The PDK used here is IHP SG13G2 with a modified .lib file: the timing, capacitance and power values were changed, while the .lef, .gds and wire RC files are unchanged. All results below are for the modified .lib, and differ from what the original PDK gives.

**config.mk**
```make
export PLATFORM = ihp-sg13g2
export DESIGN_NAME = ncl_stage_sync
export DESIGN_NICKNAME = d
export VERILOG_FILES = /design/src/rtl/ncl_pkg.sv /design/src/rtl/ncl_completion.sv /design/src/rtl/ncl_stage_sync.sv
export SDC_FILE = /design/constraint.sdc
export NUM_CORES = 1
export LEC_CHECK = 0
export BUFFER_PORTS_ARGS = -buffer_cell sg13g2_buf_2
export CAP_MARGIN = 20
export CORE_UTILIZATION = 53
export DETAILED_ROUTE_END_ITERATION = 7
export LIB_FILES = /design/modified/sg13g2_stdcell_typ_1p20V_25C.lib
export PLACE_DENSITY = 0.81
export SYNTH_ARGS = -nofsm -noshare
export SYNTH_HDL_FRONTEND = slang
export SYNTH_SLANG_ARGS = --single-unit
```
**constraint.sdc**
```tcl
create_clock -name clk -period 1.9 [get_ports clk]
set_clock_uncertainty 0.1 [all_clocks]
set_input_delay 0.285 -clock clk [delete_from_list [all_inputs] [get_ports clk]]
set_output_delay 0.285 -clock clk [all_outputs]
set_load 0.02 [all_outputs]
```
**src/rtl/ncl_pkg.sv**
```systemverilog
// Shared types and rail codes for the clocked NCL pipeline stage.
// Rail pair ordering is {true_rail, false_rail}.
package ncl_pkg;

   typedef enum logic [1:0] {
      NULL_HELD = 2'd0,
      DATA_HELD = 2'd1,
      ERROR     = 2'd2
   } ncl_state_e;

   localparam logic [1:0] RAIL_NULL = 2'b00;
   localparam logic [1:0] RAIL_F    = 2'b01;
   localparam logic [1:0] RAIL_T    = 2'b10;
   localparam logic [1:0] RAIL_ILL  = 2'b11;

   localparam int unsigned TOK_W = 16;

   function automatic logic rail_valid(
      input logic [1:0] pair
   );
      return (pair == RAIL_F) ||
             (pair == RAIL_T);
   endfunction

endpackage

```
**src/rtl/ncl_completion.sv**
```systemverilog
// Combinational completion and illegal-code detection
// across every dual-rail pair of the stage input.
module ncl_completion
   import ncl_pkg::*;
#(
   parameter int WIDTH = 9
) (
   input  logic [2*WIDTH-1:0] din,
   output logic               data_cmp,
   output logic               null_cmp,
   output logic               illegal
);

   logic [1:0] pair;

   always_comb begin
      data_cmp = 1'b1;
      null_cmp = 1'b1;
      illegal  = 1'b0;
      pair     = RAIL_NULL;
      for (int i = 0; i < WIDTH; i++) begin
         pair = din[2*i +: 2];
         if (!rail_valid(pair)) begin
            data_cmp = 1'b0;
         end
         if (pair != RAIL_NULL) begin
            null_cmp = 1'b0;
         end
         if (pair == RAIL_ILL) begin
            illegal = 1'b1;
         end
      end
   end

endmodule

```
**src/rtl/ncl_stage_sync.sv**
```systemverilog
// Clocked NCL register stage: a synchronous C-element over
// input completion and downstream acknowledges, with error trap.
module ncl_stage_sync
   import ncl_pkg::*;
#(
   parameter int WIDTH = 9,
   parameter int N_ACK = 2
) (
   input  logic               clk,
   input  logic               rst,
   input  logic [2*WIDTH-1:0] din,
   input  logic [N_ACK-1:0]   ack_in,
   output logic [2*WIDTH-1:0] dout,
   output logic               ack_out,
   output logic               err,
   output logic [15:0]        tok_cnt
);

   logic data_cmp;
   logic null_cmp;
   logic illegal;
   logic ack_all;
   logic ack_none;

   ncl_state_e         state_q, state_d;
   logic [2*WIDTH-1:0] dout_q, dout_d;
   logic               ack_q, ack_d;
   logic               err_q, err_d;
   logic [TOK_W-1:0]   cnt_q, cnt_d;

   ncl_completion #(
      .WIDTH (WIDTH)
   ) u_cmp (
      .din      (din),
      .data_cmp (data_cmp),
      .null_cmp (null_cmp),
      .illegal  (illegal)
   );

   assign ack_all  = &ack_in;
   assign ack_none = ~|ack_in;

   always_comb begin
      state_d = state_q;
      dout_d  = dout_q;
      cnt_d   = cnt_q;
      unique case (state_q)
         NULL_HELD: begin
            if (illegal) begin
               state_d = ERROR;
               dout_d  = '0;
            end else if (data_cmp && ack_none) begin
               state_d = DATA_HELD;
               dout_d  = din;
               cnt_d   = cnt_q + 1'b1;
            end
         end
         DATA_HELD: begin
            if (illegal) begin
               state_d = ERROR;
               dout_d  = '0;
            end else if (null_cmp && ack_all) begin
               state_d = NULL_HELD;
               dout_d  = '0;
            end
         end
         ERROR: begin
            dout_d = '0;
         end
         default: begin
            state_d = ERROR;
            dout_d  = '0;
         end
      endcase
      // Status flags are registered so every output comes off a flop.
      ack_d = (state_d == DATA_HELD);
      err_d = (state_d == ERROR);
   end

   always_ff @(posedge clk) begin
      if (rst) begin
         state_q <= NULL_HELD;
         dout_q  <= '0;
         ack_q   <= 1'b0;
         err_q   <= 1'b0;
         cnt_q   <= '0;
      end else begin
         state_q <= state_d;
         dout_q  <= dout_d;
         ack_q   <= ack_d;
         err_q   <= err_d;
         cnt_q   <= cnt_d;
      end
   end

   assign dout    = dout_q;
   assign ack_out = ack_q;
   assign err     = err_q;
   assign tok_cnt = cnt_q;

endmodule

```
**ihp-sg13g2_excerpts/config.mk**
```make
# Excerpt of ihp-sg13g2/config.mk
# The design's config.mk overrides what is set with ?=.
export DONT_USE_CELLS += \
sg13g2_lgcp_1 \
sg13g2_sighold \
sg13g2_slgcp_1 \
sg13g2_dfrbp_2
export CORE_MARGIN ?= 17.5
export PLACE_DENSITY ?= 0.65
export MIN_ROUTING_LAYER    ?= Metal2
export MAX_ROUTING_LAYER    ?= Metal5
```
**ihp-sg13g2_excerpts/tech.lef**
```lef
# Excerpt of ihp-sg13g2/lef/sg13g2_tech.lef
LAYER Metal1
  TYPE ROUTING ;
  DIRECTION HORIZONTAL ;
  PITCH 0.42 ;
  WIDTH 0.16 ;
END Metal1
LAYER Metal2
  TYPE ROUTING ;
  DIRECTION VERTICAL ;
  PITCH 0.48 ;
  WIDTH 0.20 ;
END Metal2
LAYER Metal3
  TYPE ROUTING ;
  DIRECTION HORIZONTAL ;
  PITCH 0.42 ;
  WIDTH 0.20 ;
END Metal3
LAYER Metal4
  TYPE ROUTING ;
  DIRECTION VERTICAL ;
  PITCH 0.48 ;
  WIDTH 0.20 ;
END Metal4
LAYER Metal5
  TYPE ROUTING ;
  DIRECTION HORIZONTAL ;
  PITCH 0.42 ;
  WIDTH 0.20 ;
END Metal5
# Excerpt of ihp-sg13g2/lef/sg13g2_stdcell.lef
SITE CoreSite
  CLASS CORE ;
  SIZE 0.48 BY 3.78 ;
END CoreSite
```
**ihp-sg13g2_excerpts/setRC.tcl**
```tcl
# Excerpt of ihp-sg13g2/setRC.tcl
# Resistance in kohm and capacitance in pF, per um of wire. Final timing uses extracted values instead.
set_layer_rc -layer Metal2 -resistance 2.53519E-03 -capacitance 1.69121E-04
set_layer_rc -layer Metal3 -resistance 1.54329E-03 -capacitance 1.82832E-04
set_layer_rc -layer Metal4 -resistance 6.31424E-04 -capacitance 1.66454E-04
set_layer_rc -layer Metal5 -resistance 6.84051E-04 -capacitance 8.57431E-05
set_wire_rc -signal -resistance 2.07259E-03 -capacitance 1.73072E-04
set_wire_rc -clock -resistance 2.48603E-03 -capacitance 1.44812E-04
```
**ihp-sg13g2_excerpts/modified/cells.lib**
```liberty
/* modified .lib: these are not the original PDK's values */
/* An excerpt, not the whole library; the values are the modified ones that the flow read. It holds,
   for a selection of cell families, the type with the most instances after synthesis of the first
   run. It also covers part of the worst setup path after layout of the first run. Delay tables are
   given for some arcs of that path, cut to the rows and columns near its slews and loads. Of an
   arc's conditions, only those that set its delay on the path are kept. Further tables are
   examples, with their first few index points only. Other cells, attributes and tables are omitted.
   */
/* /design/modified/sg13g2_stdcell_typ_1p20V_25C.lib (modified) */
library (sg13g2_stdcell_typ_1p20V_25C) {
  delay_model : table_lookup;
  capacitive_load_unit (1,pf);
  leakage_power_unit : "1pW";
  time_unit : "1ns";
  voltage_unit : "1V";
  nom_voltage : 1.2;
  power_lut_template (POWER_7x7ds1) {
    variable_1 : input_transition_time;
    variable_2 : total_output_net_capacitance;
  }
  lu_table_template (TIMING_DELAY_7x7ds1) {
    variable_1 : input_net_transition;
    variable_2 : total_output_net_capacitance;
  }
  power_lut_template (passive_POWER_7x1ds1) {
    variable_1 : input_transition_time;
  }
  cell (sg13g2_a21o_1) {
    area : 12.7008;
    cell_leakage_power : 102.892;
    pin (X) {
      direction : "output";
      function : "((A1*A2)+B1)";
      timing () {
        related_pin : "A1";
        timing_sense : positive_unate;
        timing_type : combinational;
        cell_rise (TIMING_DELAY_7x7ds1) {
          index_1 ("0.0186, 0.0966, 0.174");
          index_2 ("0.001, 0.0234");
          values ( \
            "0.079961, 0.149945", \
            "0.115477, 0.185584", \
            "0.140646, 0.211866" \
          );
        }
      }
      internal_power () {
        related_pin : "B1";
        rise_power (POWER_7x7ds1) {
          index_1 ("0.0186, 0.0966, 0.174");
          index_2 ("0.001, 0.0234, 0.039");
          values ( \
            "0.00878192, 0.00936664, 0.00936866", \
            "0.00828164, 0.0087779, 0.00896631", \
            "0.0082916, 0.00862208, 0.00864389" \
          );
        }
      }
    }
    pin (A1) {
      direction : "input";
      capacitance : 0.00206536;
    }
    pin (A2) {
      direction : "input";
      capacitance : 0.00213358;
    }
    pin (B1) {
      direction : "input";
      capacitance : 0.00200004;
    }
  }
  cell (sg13g2_and4_1) {
    area : 14.5152;
    cell_leakage_power : 116.97;
    pin (X) {
      direction : "output";
      function : "(A*B*C*D)";
      timing () {
        related_pin : "A";
        timing_sense : positive_unate;
        timing_type : combinational;
        cell_rise (TIMING_DELAY_7x7ds1) {
          index_1 ("0.0186, 0.0966");
          index_2 ("0.001, 0.0234");
          values ( \
            "0.0989912, 0.171086", \
            "0.125158, 0.197849" \
          );
        }
      }
    }
    pin (A) {
      direction : "input";
      capacitance : 0.00196691;
    }
    pin (B) {
      direction : "input";
      capacitance : 0.00207151;
    }
    pin (C) {
      direction : "input";
      capacitance : 0.00206769;
    }
    pin (D) {
      direction : "input";
      capacitance : 0.00207429;
    }
  }
  cell (sg13g2_buf_1) {
    area : 7.2576;
    cell_leakage_power : 112.523;
    pin (X) {
      direction : "output";
      function : "A";
      timing () {
        related_pin : "A";
        timing_sense : positive_unate;
        timing_type : combinational;
        cell_fall (TIMING_DELAY_7x7ds1) {
          index_1 ("0.0966, 0.174");
          index_2 ("0.0234, 0.039");
          values ( \
            "0.210361, 0.262086", \
            "0.241927, 0.293813" \
          );
        }
      }
    }
    pin (A) {
      direction : "input";
      capacitance : 0.00176544;
    }
  }
  cell (sg13g2_dfrbpq_1) {
    area : 48.9888;
    cell_leakage_power : 561.568;
    pin (Q) {
      direction : "output";
      function : "IQ";
      timing () {
        related_pin : "CLK";
        timing_sense : non_unate;
        timing_type : rising_edge;
        cell_rise (TIMING_DELAY_7x7ds1) {
          index_1 ("0.0186, 0.0966, 0.174");
          index_2 ("0.001, 0.0234, 0.039");
          values ( \
            "0.19539, 0.276945, 0.33109", \
            "0.242354, 0.324627, 0.378918", \
            "0.27444, 0.356563, 0.410839" \
          );
        }
      }
    }
    pin (CLK) {
      direction : "input";
      capacitance : 0.00216035;
      internal_power () {
        rise_power (passive_POWER_7x1ds1) {
          index_1 ("0.0186, 0.0966, 0.174");
          values ( \
            "0.0163493, 0.0157775, 0.0158166" \
          );
        }
      }
    }
    pin (D) {
      direction : "input";
      capacitance : 0.0011073;
    }
    pin (RESET_B) {
      direction : "input";
      capacitance : 0.00396759;
    }
    ff (IQ,IQN) {
      clear : "RESET_B'";
      clocked_on : "CLK";
      next_state : "D";
    }
  }
  cell (sg13g2_inv_1) {
    area : 5.4432;
    cell_leakage_power : 69.9336;
    pin (Y) {
      direction : "output";
      function : "!(A)";
      timing () {
        related_pin : "A";
        timing_sense : negative_unate;
        timing_type : combinational;
        cell_rise (TIMING_DELAY_7x7ds1) {
          index_1 ("0.0186, 0.0966, 0.174");
          index_2 ("0.001, 0.0234, 0.039");
          values ( \
            "0.024472, 0.101027, 0.152483", \
            "0.0474017, 0.151581, 0.205087", \
            "0.0588566, 0.191626, 0.251372" \
          );
        }
      }
    }
    pin (A) {
      direction : "input";
      capacitance : 0.00286745;
    }
  }
  cell (sg13g2_mux2_1) {
    area : 18.144;
    cell_leakage_power : 216.778;
    pin (X) {
      direction : "output";
      function : "(!S*A0)+(S*A1)";
      timing () {
        related_pin : "S";
        timing_sense : negative_unate;
        timing_type : combinational;
        when : "(A0 * !A1)";
        cell_fall (TIMING_DELAY_7x7ds1) {
          index_1 ("0.0186, 0.0966, 0.174");
          index_2 ("0.001, 0.0234");
          values ( \
            "0.159398, 0.235387", \
            "0.197791, 0.273697", \
            "0.222256, 0.298026" \
          );
        }
      }
      internal_power () {
        related_pin : "S";
        rise_power (POWER_7x7ds1) {
          index_1 ("0.0186, 0.0966, 0.174");
          index_2 ("0.001, 0.0234");
          values ( \
            "0.00989368, 0.0103085", \
            "0.00979412, 0.0101879", \
            "0.00976011, 0.0100768" \
          );
        }
      }
    }
    pin (A0) {
      direction : "input";
      capacitance : 0.00255811;
    }
    pin (A1) {
      direction : "input";
      capacitance : 0.00265384;
    }
    pin (S) {
      direction : "input";
      capacitance : 0.00464629;
    }
  }
  cell (sg13g2_nand3_1) {
    area : 9.072;
    cell_leakage_power : 74.1071;
    pin (Y) {
      direction : "output";
      function : "!(A*B*C)";
    }
    pin (A) {
      direction : "input";
      capacitance : 0.00282217;
    }
    pin (B) {
      direction : "input";
      capacitance : 0.0029493;
    }
    pin (C) {
      direction : "input";
      capacitance : 0.00291959;
    }
  }
  cell (sg13g2_nand4_1) {
    area : 10.8864;
    pin (Y) {
      direction : "output";
      function : "!(A*B*C*D)";
      timing () {
        related_pin : "D";
        timing_sense : negative_unate;
        timing_type : combinational;
        cell_fall (TIMING_DELAY_7x7ds1) {
          index_1 ("0.0186, 0.0966, 0.174");
          index_2 ("0.001, 0.0234");
          values ( \
            "0.0970589, 0.305241", \
            "0.127289, 0.339282", \
            "0.148005, 0.36672" \
          );
        }
      }
    }
    pin (A) {
      direction : "input";
      capacitance : 0.00281361;
    }
    pin (B) {
      direction : "input";
      capacitance : 0.00295013;
    }
    pin (C) {
      direction : "input";
      capacitance : 0.00296849;
    }
    pin (D) {
      direction : "input";
      capacitance : 0.00293935;
    }
  }
  cell (sg13g2_nor2_1) {
    area : 7.2576;
    cell_leakage_power : 98.679;
    pin (Y) {
      direction : "output";
      function : "!(A+B)";
      timing () {
        related_pin : "B";
        timing_sense : negative_unate;
        timing_type : combinational;
        cell_rise (TIMING_DELAY_7x7ds1) {
          index_1 ("0.0966, 0.174");
          index_2 ("0.001, 0.0234");
          values ( \
            "0.0565688, 0.197092", \
            "0.068554, 0.229356" \
          );
        }
      }
    }
    pin (A) {
      direction : "input";
      capacitance : 0.00252376;
    }
    pin (B) {
      direction : "input";
      capacitance : 0.00242282;
    }
  }
  cell (sg13g2_o21ai_1) {
    area : 9.072;
    cell_leakage_power : 120.308;
    pin (Y) {
      direction : "output";
      function : "!((A1+A2)*B1)";
      timing () {
        related_pin : "A1";
        timing_sense : negative_unate;
        timing_type : combinational;
        cell_rise (TIMING_DELAY_7x7ds1) {
          index_1 ("0.0186, 0.0966, 0.174");
          index_2 ("0.001, 0.0234");
          values ( \
            "0.0922413, 0.308605", \
            "0.131581, 0.353324", \
            "0.15716, 0.391596" \
          );
        }
      }
    }
    pin (A1) {
      direction : "input";
      capacitance : 0.00236009;
    }
    pin (A2) {
      direction : "input";
      capacitance : 0.00233842;
    }
    pin (B1) {
      direction : "input";
      capacitance : 0.00224674;
    }
  }
  cell (sg13g2_or3_1) {
    area : 12.7008;
    cell_leakage_power : 106.073;
    pin (X) {
      direction : "output";
      function : "(A+B+C)";
      timing () {
        related_pin : "A";
        timing_sense : positive_unate;
        timing_type : combinational;
        cell_rise (TIMING_DELAY_7x7ds1) {
          index_1 ("0.0186, 0.0966, 0.174");
          index_2 ("0.001, 0.0234, 0.039");
          values ( \
            "0.0645564, 0.132197, 0.175907", \
            "0.105442, 0.173477, 0.217147", \
            "0.133239, 0.202366, 0.245998" \
          );
        }
      }
    }
    pin (A) {
      direction : "input";
      capacitance : 0.00197161;
    }
    pin (B) {
      direction : "input";
      capacitance : 0.001921;
    }
    pin (C) {
      direction : "input";
      capacitance : 0.00182634;
    }
  }
  cell (sg13g2_tiehi) {
    area : 7.2576;
    cell_leakage_power : 38.9043;
    pin (L_HI) {
      direction : "output";
      function : "1";
    }
  }
}
```
(results with the modified .lib)
After elaboration in Yosys (flattened, before gate mapping)
Index checks and enable logic that the tools add are counted.
{"block": "classes", "muxes": 37, "bitwise_logic": 1, "n_eq_ne": 33, "addsub": 1, "reduce_logical": 26}
{"operator": "two-way mux 18 bit", "n": 4}
{"operator": "equality test 2 bit, second input constant", "n": 20}
{"operator": "case mux 18 bit (2 select lines)", "n": 1}
{"operator": "two-way mux 1 bit", "n": 27}
{"operator": "equality test 2 x 1 -> 1 bit, second input constant", "n": 11}
{"operator": "nonzero test 2 bit", "n": 9}
{"operator": "adder 16 x 1 -> 16 bit, second input constant", "n": 1}
{"operator": "logical OR 1 bit", "n": 9}
{"operator": "two-way mux 2 bit", "n": 4}
{"operator": "inequality test 3 bit, second input constant", "n": 2}
{"operator": "case mux 2 bit (3 select lines)", "n": 1}
{"operator": "AND reduction 2 bit", "n": 2}
{"operator": "AND reduction 3 bit", "n": 1}
{"operator": "logical AND 1 bit", "n": 2}
{"operator": "logical NOT 2 bit", "n": 1}
{"operator": "OR reduction 2 bit", "n": 1}
{"operator": "logical NOT 1 bit", "n": 1}
{"operator": "inverter 1 bit", "n": 1}
{"block": "word_totals", "elab_cells": 103, "ff_bits": 38, "inputBits": 22, "out_inout_bits": 36}

Depth between registers and ports, before layout
Gate-level depths: netlist of the first run.
{"block": "depth", "word_depth": 16, "mapped_depth": 8, "mapped_depth_nobuf": 5}

Modules after synthesis
Synthesis of the first run repeated with hierarchy kept, for this count alone.
{"block": "hier_totals", "hier_cells": 196, "hier_area_um2": 3381.2}
{"mod": "ncl_stage_sync", "cells_per_inst": 173, "area_per_inst_um2": 3140.0, "instances": 1, "seq_area_each_um2": 1763.6}
{"mod": "ncl_completion", "cells_per_inst": 23, "area_per_inst_um2": 241.2, "instances": 1, "seq_area_each_um2": 0.0}

Worst setup path after synthesis of the first run
Ideal clock, no wire load.
{"block": "synth_path", "kind": "input port to flip-flop", "startpoint": "input port din[10]", "endpoint": "register cnt_q[13], in the netlist tok_cnt[13]", "setup_time_ns": 0.154, "slack_ns": 0.305, "path_buffers": 2, "required_ns": 1.646, "cell_stages": 7, "t_arrival_ns": 1.341, "path_cell_list": "a21o_1 -> a221oi_1 -> buf_2 -> nand4_1 -> buf_4 -> nor4_2 -> mux2_1"}
{"block": "synth_between", "elab_chain_cells": 8, "word_cells_on_any_way": 15, "cone_classes": "eq/ne: 3; mux: 8; bitwise: 1; reduce/logical: 3"}
{"element": "start: declaration", "line_no": "ncl_stage_sync.sv:11", "text": "input logic [2*WIDTH-1:0] din,"}
{"element": "equality test 2 x 1 -> 1 bit / equality test 2 bit (equally long branches)", "line_no": "ncl_pkg.sv:21, ncl_pkg.sv:22"}
{"element": "logical OR 1 bit", "line_no": "ncl_pkg.sv:21", "text": "return (pair == RAIL_F) ||"}
{"element": "two-way mux 1 bit (4 in series)", "line_no": "ncl_completion.sv:23", "text": "if (!rail_valid(pair)) begin"}
{"element": "logical AND 1 bit", "line_no": "ncl_stage_sync.sv:52", "text": "end else if (data_cmp && ack_none) begin"}
{"element": "AND reduction 3 bit (no line) (*)"}
{"element": "end signal: assignment", "line_no": "ncl_stage_sync.sv:92", "text": "cnt_q <= cnt_d;"}
{"element": "end: declaration", "line_no": "ncl_stage_sync.sv:29", "text": "logic [TOK_W-1:0] cnt_q, cnt_d;"}
Every way passes the cells marked *; elsewhere a longest branch is shown, timed or not.
A chain may end at the register's enable or synchronous reset.

Worst setup path after layout of the first run
{"block": "layout_path", "startpoint": "register cnt_q[1], in the netlist tok_cnt[1]", "endpoint": "register cnt_q[15], in the netlist tok_cnt[15]"}
{"block": "layout_between", "elab_chain_cells": 1}
{"element": "adder 16 x 1 -> 16 bit", "line_no": "ncl_stage_sync.sv:55", "text": "cnt_d = cnt_q + 1'b1;"}
Every way passes these cells.

Use of the excerpt's cells after synthesis of the first run
{"cell_type": "dfrbpq_1", "n": 36, "area_um2": 1763.6}
{"cell_type": "nor2_1", "n": 26, "area_um2": 188.7}
{"cell_type": "inv_1", "n": 26, "area_um2": 141.5}
{"cell_type": "a21o_1", "n": 19, "area_um2": 241.3}
{"cell_type": "mux2_1", "n": 11, "area_um2": 199.6}
{"cell_type": "buf_1", "n": 10, "area_um2": 72.6}
{"cell_type": "nand3_1", "n": 7, "area_um2": 63.5}
{"cell_type": "nand4_1", "n": 6, "area_um2": 65.3}
{"cell_type": "o21ai_1", "n": 5, "area_um2": 45.4}
{"cell_type": "or3_1", "n": 4, "area_um2": 50.8}
{"cell_type": "and4_1", "n": 2, "area_um2": 29.0}
{"cell_type": "tiehi", "n": 1, "area_um2": 7.3}
{"cell_type": "types not in the excerpt (15)", "n": 65, "area_um2": 705.7}
{"cell_type": "total", "n": 218, "area_um2": 3574.3}

Cell delays on the worst setup path of the routed design of the first run
Extracted parasitics: loads include the wires, and delays are computed at the effective capacitance, not at the whole load.
{"block": "layout_launch", "kind": "flip-flop to flip-flop", "launch_clock_arrival_ns": 0.3377}
{"cell_type": "dfrbpq_1", "pins": "CLK -> Q", "edges": "rise -> rise", "wire_delay_in_ns": 0.0000, "input_transition_ns": 0.0610, "load_pF": 0.0229, "cell_delay_ns": 0.3008}
{"cell_type": "nand3_1", "pins": "B -> Y", "edges": "rise -> fall", "wire_delay_in_ns": 0.0003, "input_transition_ns": 0.1244, "load_pF": 0.0092, "cell_delay_ns": 0.1641}
{"cell_type": "nor2_1", "pins": "B -> Y", "edges": "fall -> rise", "wire_delay_in_ns": 0.0001, "input_transition_ns": 0.1300, "load_pF": 0.0084, "cell_delay_ns": 0.1112}
{"cell_type": "nand4_1", "pins": "D -> Y", "edges": "rise -> fall", "wire_delay_in_ns": 0.0001, "input_transition_ns": 0.0977, "load_pF": 0.0072, "cell_delay_ns": 0.1863}
{"cell_type": "buf_1", "pins": "A -> X", "edges": "fall -> fall", "wire_delay_in_ns": 0.0001, "input_transition_ns": 0.1590, "load_pF": 0.0307, "cell_delay_ns": 0.2598}
{"cell_type": "nor4_1", "pins": "B -> Y", "edges": "fall -> rise", "wire_delay_in_ns": 0.0002, "input_transition_ns": 0.1506, "load_pF": 0.0052, "cell_delay_ns": 0.1926}
{"cell_type": "mux2_1", "pins": "S -> X", "edges": "rise -> fall", "wire_delay_in_ns": 0.0000, "input_transition_ns": 0.1621, "load_pF": 0.0019, "cell_delay_ns": 0.2217}
{"block": "layout_capture", "t_arrival_ns": 1.7750, "required_ns": 1.9883, "slack_ns": 0.2133}

(results with the modified .lib)
==> metrics.txt, run 1 <==
# TYPE chip_impl_metric gauge
chip_impl_metric{name="overflow_left_after_global_routing",unit=""} 0
chip_impl_info{name="setup.worst_path.class",value="reg -> reg"} 1
chip_impl_metric{name="synth.ff_latch_count",unit=""} 36
chip_impl_metric{name="clock_sink_count",unit=""} 36
chip_impl_info{name="run_status",value="complete, no violations"} 1
chip_impl_metric{name="worst-endpoint-required",unit="ns"} 1.99
chip_impl_metric{name="cts.clk_slew.worst_paths",unit="ns"} 0.06
chip_impl_metric{name="grt_start_max_net_pins",unit=""} 9
chip_impl_metric{name="ioPinCount",unit=""} 58
chip_impl_metric{name="max_freq",unit="MHz"} 593
chip_impl_metric{name="synth_seq_area_share",unit="%"} 49.3
chip_impl_info{name="cp_slowest_cell",value="sg13g2_dfrbpq_1"} 1
chip_impl_metric{name="power_leakage",unit="uW"} 0.111
chip_impl_metric{name="final_design_area_no_fill",unit="mm2"} 0.00457
chip_impl_metric{name="power_per_cell_area",unit="mW/mm2"} 451
chip_impl_metric{name="min_delay_path_depth",unit=""} 2
chip_impl_metric{name="drv_fanout",unit=""} 0
chip_impl_metric{name="ys_warn_count",unit=""} 1
chip_impl_metric{name="max_cap_viol_count",unit=""} 0
chip_impl_metric{name="via_per_inst",unit=""} 5.27
chip_impl_info{name="commonest_non_fill_non_tap_cells_in_the_layout",value="sg13g2_buf_2 (64), sg13g2_dfrbpq_1 (36), sg13g2_tiehi (36)"} 1
chip_impl_metric{name="metal3_wirelength",unit="um"} 3000
chip_impl_metric{name="final_min_period_over_clock_period",unit="%"} 88.8
chip_impl_info{name="cp_cell_sequence",value="nand3_1 > nor2_1 > nand4_1 > buf_1 > nor4_1 > mux2_1"} 1
chip_impl_metric{name="timing_worst_slew_pin_value",unit="ns"} 0.265
chip_impl_info{name="timing.hold.worst.class",value="in -> reg"} 1
chip_impl_metric{name="wl_metal2",unit="um"} 3780
chip_impl_info{name="worst_r2r_startpoint",value="tok_cnt[1]"} 1
chip_impl_metric{name="max-slew-margin-rel",unit="%"} 89.4
chip_impl_metric{name="fp.coreArea",unit="mm2"} 0.00648
chip_impl_metric{name="htree_num_levels",unit=""} 3
chip_impl_metric{name="floorplan.initialDensity",unit="%"} 55.2
chip_impl_metric{name="post_synth_instance_area",unit="mm2"} 0.00357
chip_impl_metric{name="post_drt_wl_per_cell",unit="um"} 20.7
chip_impl_info{name="cts_root_buffer",value="sg13g2_buf_4"} 1
chip_impl_metric{name="proportion_of_layout_cells_with_a_drive_suffix_above_1",unit="%"} 23.1
chip_impl_info{name="setup.worst_path.start_class",value="flip-flop"} 1
chip_impl_metric{name="post-cts-setup-buffers",unit=""} 0
chip_impl_metric{name="floorplan.die.width",unit="um"} 117
chip_impl_metric{name="max_ir_drop_vdd",unit="uV"} 7360
chip_impl_metric{name="wirelength",unit="um"} 6890
chip_impl_info{name="setup_repair_after_global_routing_missed_its_margin",value="false"} 1
chip_impl_info{name="worst_setup_path_end_kind",value="flip-flop"} 1
chip_impl_info{name="tritoncts",value="done"} 1
chip_impl_metric{name="floorplan.tapcells",unit=""} 0
chip_impl_metric{name="route.detailed.drc",unit=""} 0
chip_impl_metric{name="postCtsHoldBufs",unit=""} 0
chip_impl_metric{name="die_height",unit="um"} 117
chip_impl_metric{name="detailed_place_hpwl",unit="um"} 5530
chip_impl_metric{name="number_of_routed_nets_with_antenna_violations",unit=""} 0
chip_impl_metric{name="clk_latency",unit="ns"} 0.34
chip_impl_info{name="mostFrequentLayoutCell",value="sg13g2_buf_2"} 1
chip_impl_metric{name="globalRouteTotalUtil",unit="%"} 7.27
chip_impl_metric{name="placementRows",unit=""} 21
chip_impl_metric{name="rrSetupSlack",unit="ns"} 0.21
chip_impl_metric{name="drt-pass1-iter-count",unit=""} 4
chip_impl_metric{name="dpl_cell_area",unit="mm2"} 0.00440
chip_impl_metric{name="final.setup.tns",unit="ns"} 0
chip_impl_metric{name="worstRegToRegCells",unit=""} 6
chip_impl_metric{name="ant_diodes",unit=""} 0
chip_impl_metric{name="timing_max_transition_violations_final",unit=""} 0
chip_impl_info{name="hold_path_end",value="state_q[1]"} 1
chip_impl_metric{name="wl_metal4",unit="um"} 97
chip_impl_metric{name="ctsLongestPathBuffers",unit=""} 2
chip_impl_metric{name="worst_hold_slack",unit="ns"} 0.0561
chip_impl_info{name="hold_path_startpoint",value="rst"} 1
chip_impl_metric{name="drt_iter0_markers",unit=""} 96
chip_impl_metric{name="placement_stage_worst_setup_slack",unit="ns"} -0.00342
chip_impl_metric{name="finalSetupViolations",unit=""} 0
chip_impl_metric{name="finalCriticalPeriod",unit="ns"} 1.69
chip_impl_metric{name="grt_pass1_wl",unit="um"} 11100
chip_impl_metric{name="num-fill-cells",unit=""} 340
chip_impl_metric{name="synth_area_per_cell",unit="um2"} 16.4
chip_impl_metric{name="total_cts_buffers",unit=""} 9
chip_impl_metric{name="crit_arrival",unit="ns"} 1.78
chip_impl_metric{name="gp_routability_congestion",unit=""} 0.522
chip_impl_metric{name="final_hold_viol_count",unit=""} 0
chip_impl_metric{name="synthesis.instances",unit=""} 218
chip_impl_metric{name="postCtsResizedCells",unit=""} 0
chip_impl_metric{name="via_count",unit=""} 1756
chip_impl_metric{name="nNetsFinal",unit=""} 353
chip_impl_info{name="r2r-end",value="tok_cnt[15]"} 1
chip_impl_metric{name="synthDistinctLibCells",unit=""} 27
chip_impl_metric{name="critical_path_peak_fanout",unit=""} 7
chip_impl_metric{name="synthToLayoutAreaGrowth",unit="%"} 27.8
chip_impl_metric{name="buffer_ports.inserted",unit=""} 57
chip_impl_metric{name="largest_stage_delay_on_the_critical_path",unit="ns"} 0.30
chip_impl_metric{name="setup_ws",unit="ns"} 0.213
chip_impl_metric{name="grt_pass1_vias",unit=""} 1843
chip_impl_metric{name="grt_antenna_before_repair",unit=""} 0
chip_impl_metric{name="die-area",unit="mm2"} 0.0137
[layer usage]
layer / share of wire, % / track usage, % / vias to the layer above
Metal2: 55 / 19.1 / 752
Metal3: 44 / 11.0 / 18
Metal5: 0 / 0 / -
Metal1: - / - / 986
Metal4: 1.4 / 0 / 0
[kinds of logic (layout without fill, tap and decap cells)]
| kind of cell | Yosys count | count (layout) | share of synthesized area [%] |
|---|---|---|---|
| buffers and inverters | 42 | 122 | 7.82 |
| DFF | 36 | 36 | 49.3 |
| AOI/OAI and AO/OA | 34 | 34 | 10.9 |
| muxes | 11 | 11 | 5.58 |
| and+or+nand+nor | 94 | 94 | 26.2 |
| other | 1 | 36 | 0.203 |
[how the worst max path moves through the flow]
stage,from,to,slack (ns),depth (start not counted)
5_1_grt,tok_cnt[0],tok_cnt[15],0.07,6
3_3_place_gp,din[16],tok_cnt[2],0.04,9
3_5_place_dp,din[16],tok_cnt[4],-0.003,9
2_1_floorplan,din[10],tok_cnt[13],0.30,7
4_1_cts,tok_cnt[0],tok_cnt[15],0.23,6
6_report,tok_cnt[1],tok_cnt[15],0.21,6
[sequential cells by signal (all words and copies together), names as in the netlist]
signal,flops
ack_out,1
dout,18
state_q,1
tok_cnt,16
[worst max-delay path, delay by kind of cell, from the launching register on]
family        cells  cell delay [ns]
mux               1             0.22
simple gates      4             0.65
buf+inv           1             0.26
flops             1             0.30
[final cells by class]
cell class | instances | area (um2) | share of cell area, %
sequential | 36 | 1760 | 38.6
multi-input combinational | 139 | 1520 | 33.4
timing repair buffer | 83 | 711 | 15.6
tie | 36 | 261 | 5.72
clock buffer | 13 | 167 | 3.65
inverter | 26 | 142 | 3.10
[per-stage QoR]
step / total power, uW / util, % / std cells
2_1_floorplan: 1580 / - / 253
3_3_place_gp: 1610 / 68.0 / 320
3_5_place_dp: 1610 / 68.0 / 320
4_1_cts: 2070 / 70.5 / 333
5_1_grt: 2110 / 70.5 / 333
6_report: 2060 / 70.5 / 333
[report_power, final]
| group | internal, uW | switching, uW |
|---|---|---|
| registers | 1510 | 0.418 |
| clock network | 324 | 147 |
| logic | 38.3 | 43.5 |
| total | 1870 | 191 |
[synthesized netlist by cell type]
cell / instances / area [um2]
sg13g2_a21o_1: 19 / 241
sg13g2_a21oi_1: 6 / 54.4
sg13g2_a221oi_1: 1 / 14.5
sg13g2_a22oi_1: 3 / 32.5
sg13g2_and2_1: 1 / 9.07
sg13g2_and3_1: 1 / 12.7
sg13g2_and4_1: 2 / 29.0
sg13g2_buf_1: 10 / 72.6
sg13g2_buf_2: 4 / 36.3
sg13g2_buf_4: 2 / 29.0
sg13g2_dfrbpq_1: 36 / 1760
sg13g2_inv_1: 26 / 142
sg13g2_mux2_1: 11 / 200
sg13g2_nand2_1: 5 / 36.3
sg13g2_nand3_1: 7 / 63.5
sg13g2_nand3b_1: 1 / 12.7
sg13g2_nand4_1: 6 / 65.3
sg13g2_nor2_1: 26 / 189
sg13g2_nor2b_1: 7 / 63.5
sg13g2_nor3_1: 6 / 54.4
sg13g2_nor4_1: 22 / 240
sg13g2_nor4_2: 4 / 87.1
sg13g2_o21ai_1: 5 / 45.4
sg13g2_or2_1: 1 / 9.07
sg13g2_or3_1: 4 / 50.8
sg13g2_or4_1: 1 / 14.5
sg13g2_tiehi: 1 / 7.26
Note: power is estimated with default switching activity, not from simulation.
==> run 2, diff against run 1 <==
Settings changed: CELL_PAD_IN_SITES_DETAIL_PLACEMENT from default to 0, CELL_PAD_IN_SITES_GLOBAL_PLACEMENT from default to 1, CORE_UTILIZATION 53 to 37, PLACE_DENSITY 0.81 to default, PLACE_DENSITY_LB_ADDON from default to 0.1.
Clock period 1.9 ns to 1.5 ns, I/O delays scaled along.
(results with the modified .lib)
==> metrics.txt, run 2 (synthesis gave the netlist of run 1 again) <==
# TYPE chip_impl_metric gauge
chip_impl_info{name="timing.hold.worst.class",value="in -> reg"} 1
chip_impl_metric{name="final.setup.tns",unit="ns"} -0.129
chip_impl_metric{name="ant_diodes",unit=""} 0
chip_impl_metric{name="grt_pass1_wl",unit="um"} 12300
chip_impl_metric{name="multi_input_area",unit="mm2"} 0.00180
chip_impl_metric{name="clk_latency",unit="ns"} 0.34
chip_impl_metric{name="final_hold_viol_count",unit=""} 0
chip_impl_metric{name="post_drt_wl_per_cell",unit="um"} 20.5
chip_impl_metric{name="finalSetupViolations",unit=""} 8
chip_impl_metric{name="worst-endpoint-required",unit="ns"} 1.60
chip_impl_metric{name="ioPinCount",unit=""} 58
chip_impl_metric{name="cellInternalPower",unit="uW"} 2440
chip_impl_metric{name="timing_max_transition_violations_final",unit=""} 0
chip_impl_info{name="worst_setup_path_end_kind",value="flip-flop"} 1
chip_impl_metric{name="power_switching_share",unit="%"} 10.2
chip_impl_metric{name="floorplan.tapcells",unit=""} 0
chip_impl_metric{name="final_core_util",unit="%"} 58.2
chip_impl_metric{name="worst_hold_slack",unit="ns"} 0.0884
chip_impl_metric{name="fp.coreArea",unit="mm2"} 0.00925
chip_impl_metric{name="drt_iter0_markers",unit=""} 84
chip_impl_info{name="mostFrequentLayoutCell",value="sg13g2_buf_2"} 1
chip_impl_metric{name="area.sequential",unit="mm2"} 0.00177
chip_impl_metric{name="placementRows",unit=""} 25
chip_impl_metric{name="cts.clk_slew.worst_paths",unit="ns"} 0.06
chip_impl_metric{name="max_ir_drop_vdd",unit="uV"} 6850
chip_impl_metric{name="instances_no_fill",unit=""} 391
chip_impl_metric{name="floorplan.initialDensity",unit="%"} 38.6
chip_impl_info{name="run_status",value="finished with violations"} 1
chip_impl_metric{name="grt_pass1_vias",unit=""} 2057
chip_impl_metric{name="gp_routability_congestion",unit=""} 0.488
chip_impl_metric{name="finalCriticalPeriod",unit="ns"} 1.54
chip_impl_metric{name="drt-pass1-iter-count",unit=""} 4
chip_impl_metric{name="postCtsHoldBufs",unit=""} 0
chip_impl_info{name="commonest_non_fill_non_tap_cells_in_the_layout",value="sg13g2_buf_2 (71), sg13g2_buf_1 (67), sg13g2_tiehi (36)"} 1
chip_impl_metric{name="total_instance_count_after_detailed_placement",unit=""} 367
chip_impl_metric{name="floorplan.die.width",unit="um"} 133
chip_impl_metric{name="buffer_ports.inserted",unit=""} 57
chip_impl_metric{name="power_per_cell_area",unit="mW/mm2"} 503
chip_impl_metric{name="power_switching",unit="uW"} 275
chip_impl_metric{name="critical_path_peak_fanout",unit=""} 6
chip_impl_metric{name="rrSetupSlack",unit="ns"} -0.04
chip_impl_metric{name="via_per_inst",unit=""} 5.00
chip_impl_info{name="setup.worst_path.class",value="reg -> reg"} 1
chip_impl_info{name="tritoncts",value="done"} 1
chip_impl_info{name="setup.worst_path.start_class",value="flip-flop"} 1
chip_impl_metric{name="max-slew-margin-rel",unit="%"} 85.9
chip_impl_metric{name="ctsLongestPathBuffers",unit=""} 2
chip_impl_metric{name="max_cap_viol_count",unit=""} 0
chip_impl_info{name="setup_repair_after_global_routing_missed_its_margin",value="true"} 1
chip_impl_metric{name="number_of_routed_nets_with_antenna_violations",unit=""} 0
chip_impl_metric{name="placement_stage_worst_setup_slack",unit="ns"} -0.331
chip_impl_metric{name="final_min_period_over_clock_period",unit="%"} 103
chip_impl_metric{name="max_freq",unit="MHz"} 650
chip_impl_metric{name="pwr-share-clk",unit="%"} 24.0
chip_impl_metric{name="share_comb_of_total_power",unit="%"} 5.6
chip_impl_metric{name="via_count",unit=""} 1954
chip_impl_info{name="cts_root_buffer",value="sg13g2_buf_4"} 1
chip_impl_metric{name="grt_start_max_net_pins",unit=""} 9
chip_impl_metric{name="timing_worst_slew_pin_value",unit="ns"} 0.353
chip_impl_info{name="failed_checks",value="negative setup slack"} 1
chip_impl_metric{name="setup_ws",unit="ns"} -0.0393
chip_impl_metric{name="overflow_left_after_global_routing",unit=""} 0
chip_impl_metric{name="clock_sink_count",unit=""} 36
chip_impl_metric{name="largest_register_ffs",unit=""} 18
chip_impl_metric{name="crit_arrival",unit="ns"} 1.64
chip_impl_metric{name="die-area",unit="mm2"} 0.0178
chip_impl_metric{name="power_leakage",unit="uW"} 0.202
chip_impl_metric{name="route.detailed.drc",unit=""} 0
chip_impl_metric{name="proportion_of_layout_cells_with_a_drive_suffix_above_1",unit="%"} 31.2
chip_impl_metric{name="power_frac_seq",unit="%"} 70.5
chip_impl_metric{name="detailed_place_hpwl",unit="um"} 6200
chip_impl_metric{name="htree_num_levels",unit=""} 3
chip_impl_metric{name="total_cts_buffers",unit=""} 9
chip_impl_metric{name="wirelength",unit="um"} 8030
chip_impl_metric{name="globalRouteTotalUtil",unit="%"} 6.28
chip_impl_metric{name="die_height",unit="um"} 133
chip_impl_metric{name="drv_fanout",unit=""} 0
chip_impl_metric{name="num-fill-cells",unit=""} 521
chip_impl_metric{name="nNetsFinal",unit=""} 408
chip_impl_metric{name="grt_antenna_before_repair",unit=""} 0
chip_impl_metric{name="synthToLayoutAreaGrowth",unit="%"} 50.7
## run 2: changes by cell type in the layout (fill, tap and decap cells not counted), moves of 5 or more
cell	previous run	this run
sg13g2_nor4_1	22	1
sg13g2_buf_1	23	67
sg13g2_nor3_1	6	1
sg13g2_nor3_2	0	5
sg13g2_buf_8	0	6
sg13g2_nor4_2	4	25
sg13g2_buf_2	64	71
## run 2: worst paths after layout
path / start / endpoint / depth (start not counted)
max: state_q[1] / tok_cnt[3] / 7
min: din[10] / dout[10] / 4
max reg2reg: state_q[1] / tok_cnt[3] / 7
min reg2reg: dout[2] / dout[2] / 1
## run 2: power by group through the flow
stage	Sequential [uW]	Clock [uW]	Combinational, uW
finish	1910	650	151
global placement	1940	0	128
floorplan	1940	0	52.6
global route	1900	722	168
CTS	1910	668	134
detailed placement	1940	0	128
## run 2: per-layer routing
metal / wire [um] / global-route usage (%) / share of wire (%)
Metal2: 4410 / 15.8 / 55
Metal3: 3500 / 9.98 / 44
Metal4: 120 / 0 / 1.5
Metal5: 0 / 0 / 0
## run 2: worst max-delay path: stages (launching register included)
cell and delay [ns]:
sg13g2_dfrbpq_2 0.24, sg13g2_a21o_1 0.11, sg13g2_a221oi_1 0.13, sg13g2_buf_2 0.21, sg13g2_nand2_2 0.13, sg13g2_buf_1 0.15
sg13g2_nor3_1 0.13, sg13g2_mux2_1 0.21
## run 2: repair_timing
action                                  4_1_cts  5_1_grt
setup buffers                                 1        7
pin swaps                                     3       19
gates resized for setup                       9       35
endpoints found under the setup margin       30       34
## run 2: final cells by class
type | instances | area share, %
clock buffers | 16 | 3.50
inverters | 26 | 2.63
multi-input cells | 139 | 33.4
flip-flops and latches | 36 | 32.8
tie cells | 36 | 4.85
repair buffers | 138 | 22.8
## run 2: metrics by stage
step / area, um2 / power [uW]
3_5_place_dp: 4760 / 2070
4_1_cts: 5030 / 2710
3_3_place_gp: 4760 / 2070
6_report: 5390 / 2710
2_1_floorplan: 3840 / 2000
5_1_grt: 5390 / 2790
==> run 3, diff against run 2 <==
Clock period 1.5 ns to 1.4 ns, I/O delays scaled along.
(results with the modified .lib)
==> metrics.txt, run 3 (synthesis gave the netlist of run 1 again) <==
# TYPE chip_impl_metric gauge
chip_impl_metric{name="htree_num_levels",unit=""} 3
chip_impl_metric{name="placementRows",unit=""} 25
chip_impl_metric{name="grt_start_max_net_pins",unit=""} 9
chip_impl_info{name="timing.hold.worst.class",value="in -> reg"} 1
chip_impl_metric{name="grt_pass1_vias",unit=""} 2091
chip_impl_metric{name="crit_arrival",unit="ns"} 1.69
chip_impl_metric{name="via_per_inst",unit=""} 5.03
chip_impl_metric{name="largest_register_ffs",unit=""} 18
chip_impl_metric{name="globalRouteTotalUtil",unit="%"} 6.33
chip_impl_metric{name="max-slew-margin-rel",unit="%"} 87.0
chip_impl_metric{name="total_instance_count_after_detailed_placement",unit=""} 375
chip_impl_metric{name="total_cts_buffers",unit=""} 9
chip_impl_metric{name="rrSetupSlack",unit="ns"} -0.20
chip_impl_info{name="setup.worst_path.class",value="reg -> reg"} 1
chip_impl_info{name="worst_setup_path_end_kind",value="flip-flop"} 1
chip_impl_metric{name="clock_sink_count",unit=""} 36
chip_impl_metric{name="number_of_routed_nets_with_antenna_violations",unit=""} 0
chip_impl_metric{name="num-fill-cells",unit=""} 524
chip_impl_metric{name="detailed_place_hpwl",unit="um"} 6150
chip_impl_metric{name="overflow_left_after_global_routing",unit=""} 0
chip_impl_metric{name="timing_max_transition_violations_final",unit=""} 0
chip_impl_metric{name="worst-endpoint-required",unit="ns"} 1.49
chip_impl_metric{name="finalSetupViolations",unit=""} 34
chip_impl_metric{name="ant_diodes",unit=""} 0
chip_impl_metric{name="nNetsFinal",unit=""} 410
chip_impl_metric{name="power",unit="uW"} 2870
chip_impl_metric{name="fp.coreArea",unit="mm2"} 0.00925
chip_impl_metric{name="floorplan.tapcells",unit=""} 0
chip_impl_info{name="cts_root_buffer",value="sg13g2_buf_4"} 1
chip_impl_metric{name="drv_fanout",unit=""} 0
chip_impl_metric{name="drt-pass1-iter-count",unit=""} 4
chip_impl_metric{name="share_comb_of_total_power",unit="%"} 5.9
chip_impl_metric{name="clk_latency",unit="ns"} 0.34
chip_impl_info{name="commonest_non_fill_non_tap_cells_in_the_layout",value="sg13g2_buf_2 (70), sg13g2_buf_1 (65), sg13g2_tiehi (36)"} 1
chip_impl_metric{name="die_height",unit="um"} 133
chip_impl_metric{name="critical_path_peak_fanout",unit=""} 3
chip_impl_info{name="setup.worst_path.start_class",value="flip-flop"} 1
chip_impl_metric{name="finalCriticalPeriod",unit="ns"} 1.60
chip_impl_metric{name="power_leakage",unit="uW"} 0.202
chip_impl_metric{name="wirelength",unit="um"} 7850
chip_impl_metric{name="ctsLongestPathBuffers",unit=""} 2
chip_impl_info{name="failed_checks",value="negative setup slack"} 1
chip_impl_metric{name="power_per_cell_area",unit="mW/mm2"} 530
chip_impl_metric{name="grt_antenna_before_repair",unit=""} 0
chip_impl_metric{name="proportion_of_layout_cells_with_a_drive_suffix_above_1",unit="%"} 31.5
chip_impl_metric{name="final.setup.tns",unit="ns"} -4.78
chip_impl_metric{name="power_switching_share",unit="%"} 10.2
chip_impl_metric{name="floorplan.initialDensity",unit="%"} 38.6
chip_impl_metric{name="via_count",unit=""} 1962
chip_impl_metric{name="max_freq",unit="MHz"} 626
chip_impl_metric{name="cts.clk_slew.worst_paths",unit="ns"} 0.06
chip_impl_metric{name="instances_no_fill",unit=""} 390
chip_impl_metric{name="placement_stage_worst_setup_slack",unit="ns"} -0.396
chip_impl_metric{name="max_ir_drop_vdd",unit="uV"} 4060
chip_impl_metric{name="drt_iter0_markers",unit=""} 79
chip_impl_metric{name="worst_hold_slack",unit="ns"} 0.0652
chip_impl_metric{name="cellInternalPower",unit="uW"} 2580
chip_impl_metric{name="pwr-share-clk",unit="%"} 22.9
chip_impl_metric{name="post_drt_wl_per_cell",unit="um"} 20.1
chip_impl_info{name="tritoncts",value="done"} 1
chip_impl_metric{name="final_hold_viol_count",unit=""} 0
chip_impl_metric{name="synthToLayoutAreaGrowth",unit="%"} 51.6
chip_impl_metric{name="die-area",unit="mm2"} 0.0178
chip_impl_metric{name="route.detailed.drc",unit=""} 0
chip_impl_metric{name="power_frac_seq",unit="%"} 71.2
chip_impl_metric{name="floorplan.die.width",unit="um"} 133
chip_impl_metric{name="ioPinCount",unit=""} 58
chip_impl_metric{name="gp_routability_congestion",unit=""} 0.471
chip_impl_metric{name="grt_pass1_wl",unit="um"} 12500
chip_impl_metric{name="buffer_ports.inserted",unit=""} 57
chip_impl_metric{name="power_switching",unit="uW"} 294
chip_impl_info{name="setup_repair_after_global_routing_missed_its_margin",value="true"} 1
chip_impl_metric{name="max_cap_viol_count",unit=""} 0
chip_impl_metric{name="final_min_period_over_clock_period",unit="%"} 114
chip_impl_metric{name="postCtsHoldBufs",unit=""} 0
chip_impl_metric{name="setup_ws",unit="ns"} -0.197
chip_impl_metric{name="timing_worst_slew_pin_value",unit="ns"} 0.325
chip_impl_info{name="mostFrequentLayoutCell",value="sg13g2_buf_2"} 1
chip_impl_info{name="run_status",value="finished with violations"} 1
==> run 3: final timing paths <==
check        startpoint     endpoint  depth (start not counted)
max reg2reg  state_q[1]  tok_cnt[14]                          7
min reg2reg     dout[9]      dout[9]                          1
max          state_q[1]  tok_cnt[14]                          7
min             din[10]     dout[10]                          4
==> run 3: power by group through the flow <==
stage,combinational [uW],clock [uW],sequential (uW)
2_1_floorplan,62.7,0,2080
3_3_place_gp,141,0,2080
3_5_place_dp,143,0,2080
4_1_cts,160,679,2050
5_1_grt,184,731,2040
6_report,169,660,2050
==> run 3: critical path, stage by stage, from the launching register on <==
cell	delay, ns
sg13g2_dfrbpq_2	0.24
sg13g2_a21o_1	0.11
sg13g2_a221oi_1	0.17
sg13g2_nand4_1	0.15
sg13g2_buf_2	0.19
sg13g2_buf_2	0.14
sg13g2_nor4_2	0.14
sg13g2_mux2_1	0.22
==> run 3: final cells by class <==
| type | instances | area, um2 | area share [%] |
|---|---|---|---|
| Tie cell | 36 | 261 | 4.82 |
| Clock buffer | 13 | 167 | 3.08 |
| Multi-Input combinational cell | 139 | 1800 | 33.2 |
| Sequential cell | 36 | 1770 | 32.6 |
| Inverter | 26 | 142 | 2.61 |
| Timing Repair Buffer | 140 | 1280 | 23.7 |
==> run 3: stage by stage <==
stage / util (%) / cell area [um2]
after floorplan: - / 3930
after global placement: 52.4 / 4850
after detailed placement: 52.4 / 4850
after CTS: 57.5 / 5320
after global routing: 58.6 / 5420
final: 58.6 / 5420
==> run 3: layer usage <==
metal   share of wire (%)  wire length, um  vias to the layer above  track usage [%]
Metal1                  -                -                     1096                -
Metal2                 56             4420                      843             16.6
Metal3                 42             3290                       23             9.60
Metal4                1.8              141                        0                0
Metal5                  0                0                        -                0
==> run 3: what timing repair did <==
| action | CTS | global route |
|---|---|---|
| hold endpoints to repair | 0 | 0 |
| pin swaps | 19 | 3 |
| gates resized for setup | 31 | 10 |
| endpoints found under the setup margin | 34 | 35 |
| setup buffers | 1 | 1 |
